<file path="config.mk">
export PLATFORM = asap7
export DESIGN_NAME = or_nway_pipe_flat
export DESIGN_NICKNAME = d
export VERILOG_FILES = /design/src/rtl/or_nway_pipe_if.sv /design/src/rtl/or_nway_pipe.sv /design/src/flat_wrapper.sv
export SDC_FILE = /design/constraint.sdc
export NUM_CORES = 1
export LEC_CHECK = 0
export BUFFER_PORTS_ARGS = -buffer_cell BUFx2_ASAP7_75t_R
export CAP_MARGIN = 15
export CORE_MARGIN = 1
export CORE_UTILIZATION = 50
export CORNER = TC
export DETAILED_ROUTE_END_ITERATION = 7
export PLACE_DENSITY_LB_ADDON = 0.3
export SETUP_SLACK_MARGIN = 10.0
export SYNTH_ARGS = -nofsm -noshare
export SYNTH_HDL_FRONTEND = slang
export SYNTH_SLANG_ARGS = --single-unit
export TNS_END_PERCENT = 100
</file>
<file path="constraint.sdc">
# times in ps, capacitances in fF
create_clock -name clk -period 140 [get_ports clk]
set_input_delay 14 -clock clk [delete_from_list [all_inputs] [get_ports clk]]
set_output_delay 14 -clock clk [all_outputs]
set_load 3 [all_outputs]
</file>
<file path="src/rtl/or_nway_pipe_if.sv">
// rtl/or_nway_pipe_if.sv - stream and result bundle for the pipelined N-way OR reduction
//
// Purpose:
//   Groups the word-input side, the sticky clear and the result side of
//   or_nway_pipe so the block and its driver share one connection.
//
// Signals:
//   in_valid  producer -> reducer  1      : in carries a word this cycle
//   in        producer -> reducer  WIDTH  : word to reduce
//   clear     producer -> reducer  1      : synchronous clear of the sticky accumulator
//   out_valid reducer -> producer  1      : out / out_idx carry a result
//   out       reducer -> producer  1      : OR of all bits of the matching word
//   out_idx   reducer -> producer  IDX_W  : lowest set bit index (0 when out = 0)
//   sticky    reducer -> producer  1      : OR of all valid results since clear/reset
//
// Modports:
//   master : the side that supplies words and consumes results
//   slave  : the reduction pipeline itself
interface or_nway_pipe_if #(
  parameter int WIDTH = 8
);
  localparam int IDX_W = $clog2(WIDTH);

  logic             in_valid;
  logic [WIDTH-1:0] in;
  logic             clear;
  logic             out_valid;
  logic             out;
  logic [IDX_W-1:0] out_idx;
  logic             sticky;

  modport master (
    output in_valid,
    output in,
    output clear,
    input  out_valid,
    input  out,
    input  out_idx,
    input  sticky
  );

  modport slave (
    input  in_valid,
    input  in,
    input  clear,
    output out_valid,
    output out,
    output out_idx,
    output sticky
  );
endinterface

</file>
<file path="src/rtl/or_nway_pipe.sv">
// rtl/or_nway_pipe.sv - pipelined N-way OR reduction with lowest-set-bit index and sticky flag
//
// Purpose:
//   Reduces a WIDTH-bit word to one "any bit set" flag through a balanced
//   binary tree of 2-input OR nodes, one register level per tree level, so
//   the latency is LEVELS = clog2(WIDTH) cycles and a new word may enter
//   every cycle. Each node also carries the index of its lowest set leaf.
//   A sticky bit accumulates every valid result until cleared.
//
// Ports:
//   clk    in  1          : rising-edge clock for all state
//   rst_n  in  1          : asynchronous active-low reset
//   bus    slave modport  : in_valid / in / clear in, out_valid / out / out_idx / sticky out
//
// Storage layout:
//   All tree levels live in one flat node array. Level l holds nodes_at(l)
//   nodes starting at node_offset(l); the last level is a single root node.
module or_nway_pipe #(
  parameter int WIDTH = 8
) (
  input  logic          clk,
  input  logic          rst_n,
  or_nway_pipe_if.slave bus
);

  // Output node count of tree level l; level -1 is the leaf row itself.
  function automatic int nodes_at(input int l);
    int n;
    n = WIDTH;
    for (int i = 0; i <= l; i++) begin
      n = (n + 1) / 2;
    end
    return n;
  endfunction

  // First flat-array slot of tree level l.
  function automatic int node_offset(input int l);
    int s;
    s = 0;
    for (int k = 0; k < l; k++) begin
      s = s + nodes_at(k);
    end
    return s;
  endfunction

  localparam int IDX_W  = $clog2(WIDTH);
  localparam int LEVELS = $clog2(WIDTH);
  localparam int TOT    = node_offset(LEVELS);
  localparam int ROOT   = TOT - 1;

  logic [TOT-1:0]    any_q;
  logic [TOT-1:0]    any_d;
  logic [IDX_W-1:0]  idx_q [TOT];
  logic [IDX_W-1:0]  idx_d [TOT];
  logic [TOT-1:0]    ld;
  logic [LEVELS-1:0] vld_q;
  logic              sticky_q;
  logic              sticky_d;
  logic              res_any;

  // Combinational next-state of every node, plus the per-node load enable
  // taken from the valid bit that feeds that node's level.
  for (genvar l = 0; l < LEVELS; l++) begin : g_lvl
    localparam int NIN  = nodes_at(l - 1);
    localparam int NOUT = nodes_at(l);
    localparam int OIN  = node_offset(l - 1);
    localparam int OOUT = node_offset(l);

    logic lvl_vin;

    if (l == 0) begin : g_vin_src
      assign lvl_vin = bus.in_valid;
    end else begin : g_vin_pipe
      assign lvl_vin = vld_q[l-1];
    end

    for (genvar j = 0; j < NOUT; j++) begin : g_node
      logic             l_any;
      logic             r_any;
      logic [IDX_W-1:0] l_idx;
      logic [IDX_W-1:0] r_idx;

      if (l == 0) begin : g_leaf
        assign l_any = bus.in[2*j];
        assign l_idx = IDX_W'(2 * j);
        if (2 * j + 1 < NIN) begin : g_pair
          assign r_any = bus.in[2*j+1];
          assign r_idx = IDX_W'(2 * j + 1);
        end else begin : g_odd
          // Odd node count: the last node pairs with an all-zero node.
          assign r_any = 1'b0;
          assign r_idx = '0;
        end
      end else begin : g_inner
        assign l_any = any_q[OIN+2*j];
        assign l_idx = idx_q[OIN+2*j];
        if (2 * j + 1 < NIN) begin : g_pair
          assign r_any = any_q[OIN+2*j+1];
          assign r_idx = idx_q[OIN+2*j+1];
        end else begin : g_odd
          assign r_any = 1'b0;
          assign r_idx = '0;
        end
      end

      // Lower-index child wins, so the root ends up with the lowest set bit.
      assign any_d[OOUT+j] = l_any | r_any;
      assign idx_d[OOUT+j] = l_any ? l_idx : (r_any ? r_idx : '0);
      assign ld[OOUT+j]    = lvl_vin;
    end
  end

  // Valid shifts every cycle; data nodes load only behind a valid word so
  // bubbles leave the previous contents untouched.
  always_ff @(posedge clk or negedge rst_n) begin
    if (!rst_n) begin
      vld_q <= '0;
      any_q <= '0;
      for (int k = 0; k < TOT; k++) begin
        idx_q[k] <= '0;
      end
    end else begin
      vld_q[0] <= bus.in_valid;
      for (int l = 1; l < LEVELS; l++) begin
        vld_q[l] <= vld_q[l-1];
      end
      for (int k = 0; k < TOT; k++) begin
        if (ld[k]) begin
          any_q[k] <= any_d[k];
          idx_q[k] <= idx_d[k];
        end
      end
    end
  end

  assign res_any = vld_q[LEVELS-1] & any_q[ROOT];

  // Clear is applied before the OR-in, so a result emerging in the same
  // cycle as clear still sets the accumulator.
  assign sticky_d = (bus.clear ? 1'b0 : sticky_q) | res_any;

  always_ff @(posedge clk or negedge rst_n) begin
    if (!rst_n) begin
      sticky_q <= 1'b0;
    end else begin
      sticky_q <= sticky_d;
    end
  end

  // Root register gated by its valid bit; stale data never leaks out.
  assign bus.out_valid = vld_q[LEVELS-1];
  assign bus.out       = res_any;
  assign bus.out_idx   = vld_q[LEVELS-1] ? idx_q[ROOT] : '0;
  assign bus.sticky    = sticky_q;

endmodule
</file>
<file path="src/flat_wrapper.sv">
// flat-port wrapper written by rule: the top's interface ports become plain ports
module or_nway_pipe_flat 
#(
  parameter int WIDTH = 8
)
  (clk, rst_n, bus_in_valid, bus_in, bus_clear, bus_out_valid, bus_out, bus_out_idx, bus_sticky);
  or_nway_pipe_if #(.WIDTH(WIDTH)) bus_i ();
  input  logic clk;
  input  logic rst_n;
  input wire logic [$bits(bus_i.in_valid)-1:0] bus_in_valid;
  input wire logic [$bits(bus_i.in)-1:0] bus_in;
  input wire logic [$bits(bus_i.clear)-1:0] bus_clear;
  output wire logic [$bits(bus_i.out_valid)-1:0] bus_out_valid;
  output wire logic [$bits(bus_i.out)-1:0] bus_out;
  output wire logic [$bits(bus_i.out_idx)-1:0] bus_out_idx;
  output wire logic [$bits(bus_i.sticky)-1:0] bus_sticky;
  assign bus_i.in_valid = bus_in_valid;
  assign bus_i.in = bus_in;
  assign bus_i.clear = bus_clear;
  assign bus_out_valid = bus_i.out_valid;
  assign bus_out = bus_i.out;
  assign bus_out_idx = bus_i.out_idx;
  assign bus_sticky = bus_i.sticky;
  or_nway_pipe #(.WIDTH(WIDTH)) u_core (.clk(clk), .rst_n(rst_n), .bus(bus_i));
endmodule
</file>
==> impl_metrics.prom <==
# TYPE chip_impl_metric gauge
chip_impl_metric{name="grt_start_max_net_pins",unit=""} 24
chip_impl_metric{name="design.portCount",unit=""} 18
chip_impl_metric{name="antenna-diode-count",unit=""} 0
chip_impl_metric{name="die_area",unit="sq um"} 55.6
chip_impl_metric{name="finalHoldViolCount",unit=""} 0
chip_impl_info{name="hold_path_class",value="input pin to async pin"} 1
chip_impl_metric{name="worst-endpoint-arrival",unit="ps"} 182
chip_impl_metric{name="die_width",unit="um"} 7.46
chip_impl_metric{name="initialDrtViolationCount",unit=""} 19
chip_impl_metric{name="period_minus_slack",unit="ps"} 196
chip_impl_metric{name="layout-area-overhead-vs-synth",unit="%"} 45.8
chip_impl_metric{name="syn_area_per_cell",unit="sq um"} 0.169
chip_impl_metric{name="final.setup.worst_slack",unit="ps"} -55.5
chip_impl_metric{name="report.final.setup_viol",unit=""} 18
chip_impl_info{name="worst_r2r_startpoint",value="u_core.vld_q[2]$_DFF_PN0_"} 1
chip_impl_metric{name="clock.fmax",unit="MHz"} 5110
chip_impl_info{name="kind_of_launch_point_of_the_worst_setup_path",value="flop"} 1
chip_impl_metric{name="worst_slew_pin_slew",unit="ps"} 97.2
chip_impl_info{name="synthDominantAreaCellType",value="DFFASRHQNx1"} 1
chip_impl_metric{name="flip_flop_and_latch_count_after_synthesis",unit=""} 23
chip_impl_metric{name="numPortBuffers",unit=""} 17
chip_impl_metric{name="worst_r2r_path_depth",unit=""} 3
chip_impl_info{name="reg2reg_to",value="u_core.bus.sticky$_DFF_PN0_"} 1
chip_impl_info{name="cts_tree",value="done"} 1
chip_impl_metric{name="placementRows",unit=""} 19
chip_impl_metric{name="critical_path.max_fanout",unit=""} 5
chip_impl_metric{name="leakagePower",unit="nW"} 16.0
chip_impl_metric{name="core_area",unit="sq um"} 27.7
chip_impl_metric{name="synth.yosys.warnings",unit=""} 1
chip_impl_metric{name="drtAntennaViolNets",unit=""} 0
chip_impl_info{name="rsz_0062_raised_after_global_routing",value="yes"} 1
chip_impl_metric{name="yosysSeqAreaShare",unit=""} 0.586
chip_impl_metric{name="layout-drive-gt1-share",unit=""} 0.474
chip_impl_metric{name="cts_buffers",unit=""} 3
chip_impl_metric{name="power_density",unit="nW/um^2"} 16500
chip_impl_metric{name="viasPerCell",unit=""} 5.13
chip_impl_metric{name="floorplan.initialDensity",unit=""} 0.537
chip_impl_metric{name="worst_slew_margin_rel",unit=""} 0.696
chip_impl_info{name="ctsRootBufferMaster",value="BUFx2"} 1
chip_impl_metric{name="dpl.hpwl",unit="um"} 177
chip_impl_info{name="timing.setup.critical_path_class",value="flop to output pin"} 1
chip_impl_metric{name="drc",unit=""} 0
chip_impl_metric{name="yosys_top_cell_area_share",unit=""} 0.586
chip_impl_info{name="worst_setup_path_end_kind",value="output pin"} 1
chip_impl_metric{name="max-clock-path-buffers",unit=""} 2
chip_impl_metric{name="htreeDepth",unit=""} 1
chip_impl_metric{name="irDropWorstVdd",unit="V"} 0.00916
chip_impl_metric{name="first_pass_iteration_count_of_the_detailed_router",unit=""} 3
chip_impl_metric{name="fin_hold_ws",unit="ps"} 2.03
chip_impl_metric{name="floorplan.die.height",unit="um"} 7.46
chip_impl_metric{name="rrSetupSlack",unit="ps"} -19
chip_impl_metric{name="fin_cells",unit=""} 209
chip_impl_metric{name="grt_util_all_layers",unit=""} 0.0577
chip_impl_metric{name="drt-wirelength-per-cell",unit="um"} 1.15
chip_impl_info{name="synth.area.top_cells",value="DFFASRHQNx1 59%, OR3x1 8.8%, OA21x2 6.2%, OAI21x1 5.5%, AOI22x1 3.9%"} 1
chip_impl_metric{name="post_synth_instance_area",unit="sq um"} 14.9
chip_impl_metric{name="dp.cells",unit=""} 181
chip_impl_metric{name="vias",unit=""} 1073
chip_impl_metric{name="globalRouteOverflowTotal",unit=""} 0
chip_impl_metric{name="detail_route.wirelength",unit="um"} 241
chip_impl_metric{name="tritoncts_num_sinks",unit=""} 23
chip_impl_metric{name="maxSlewViolCount",unit=""} 0
chip_impl_metric{name="worst_skew_pair.late_latency",unit="ps"} 48
chip_impl_metric{name="worstPathRequired",unit="ps"} 126
chip_impl_metric{name="post_synth_num_cell_types",unit=""} 18
chip_impl_metric{name="netlist_instances",unit=""} 88
chip_impl_info{name="violations",value="negative setup slack"} 1
chip_impl_info{name="outcome",value="finished, violations left"} 1
chip_impl_metric{name="timing.clock.skew",unit="ps"} 3.86
chip_impl_metric{name="fin_crit_sh",unit=""} 1.40
chip_impl_metric{name="cts.clk_slew.worst_paths",unit="ps"} 37
chip_impl_metric{name="grt_pass1_wl",unit="um"} 428
chip_impl_metric{name="layout.nets",unit=""} 184
chip_impl_metric{name="drv_cap",unit=""} 0
chip_impl_metric{name="first_global_vias",unit=""} 1068
chip_impl_metric{name="globalplace.congestion",unit=""} 0.497
timing repair:
item | CTS | global route
setup buffers | 5 | 2
hold buffers | 18 | 1
setup endpoints to repair | 22 | 22
gates cloned | 0 | 0
pin swaps | 6 | 6
endpoints found under the hold margin | 29 | 1
gates resized for setup | 10 | 1
per-layer routing:
metal  part of all wire  routed length, um  GRT usage
M2                 0.34                 81      0.108
M3                 0.56                135      0.133
M4                0.075                 18     0.0174
M5                0.021                  5     0.0214
M6                    0                  0          0
M7                    0                  0          0
report_power, final:
group	internal, mW	switching (mW)
combinational	0.0483	0.0408
clock	0.0293	0.0558
sequential	0.171	0.0122
total	0.248	0.109
worst max path at each step:
stage / to / from / slack (ps)
3_5_place_dp: u_core.idx_q[2]$_DFFE_PN0P_ / u_core.any_q[5]$_DFFE_PN0P_ / -15
3_3_place_gp: u_core.idx_q[2]$_DFFE_PN0P_ / u_core.vld_q[1]$_DFF_PN0_ / -12
4_1_cts: bus_out / u_core.vld_q[2]$_DFF_PN0_ / -57
2_1_floorplan: u_core.idx_q[2]$_DFFE_PN0P_ / u_core.any_q[4]$_DFFE_PN0P_ / -17
6_report: bus_out / u_core.vld_q[2]$_DFF_PN0_ / -56
5_1_grt: bus_out / u_core.vld_q[2]$_DFF_PN0_ / -63
synthesized netlist by cell type, drive strengths merged:
| cell | n |
|---|---|
| OR3 | 15 |
| OA21 | 9 |
| AO21 | 1 |
| DFFASRHQN | 23 |
| INV | 15 |
| OR4 | 1 |
| AND3 | 2 |
| OAI21 | 7 |
| BUF | 3 |
| AOI21 | 3 |
| AOI22 | 4 |
| TIEHI | 1 |
| NOR2 | 4 |
cells in the final DEF, fill, tap and decap left out, types with 3 or more instances in the layout:
master | Yosys | layout
OR3x1 | 15 | 15
OAI21x1 | 7 | 7
INVx1 | 12 | 8
INVx2 | 0 | 4
BUFx3 | 0 | 28
OA21x2 | 9 | 9
AOI21x1 | 3 | 3
DFFASRHQNx1 | 23 | 23
TIEHIx1 | 1 | 23
BUFx2 | 0 | 34
NOR2x1 | 4 | 4
AOI22x1 | 4 | 4
critical path, stage by stage, from the launching register on:
cell         delay (ps)
DFFASRHQNx1          86
NOR2x1               22
BUFx3                25
logic make-up (layout without fill, tap and decap cells):
group	Yosys count	in the layout	share of synthesized area
AOI/OAI and AO/OA	24	24	0.185
buffers and inverters	18	79	0.0950
DFF	23	23	0.586
other	1	23	0.00294
and+or+nand+nor	22	22	0.131
state kept, by name, summed over array words and instances (netlist names):
name / count
u_core.g_lvl.g_node.r_idx: 6
u_core.any_q: 5
u_core.vld_q: 3
u_core.bus.sticky: 1
u_core.idx_q: 3
u_core.g_lvl.g_node.l_idx: 5
metrics by stage:
step	area [sq um]	power (mW)	worst slack, ps	TNS (ps)	util
detailed placement	19.4	0.263	-14.8	-107	0.701
floorplan	15.9	0.233	-17.2	-126	-
global route	21.7	0.368	-63.0	-509	0.784
finish	21.7	0.357	-55.5	-423	0.784
CTS	21.6	0.357	-57.4	-429	0.781
global placement	19.4	0.261	-12.2	-76.8	0.701
layout make-up:
type,instances,area (sq um)
Fill cell,107,5.99
Inverter,15,0.948
Sequential cell,23,8.72
Clock buffer,4,0.292
Tap cell,38,1.11
Tie cell,23,1.01
Multi-Input combinational cell,46,4.71
Timing Repair Buffer,60,4.93
No activity file was read; power rests on OpenSTA's default activity.
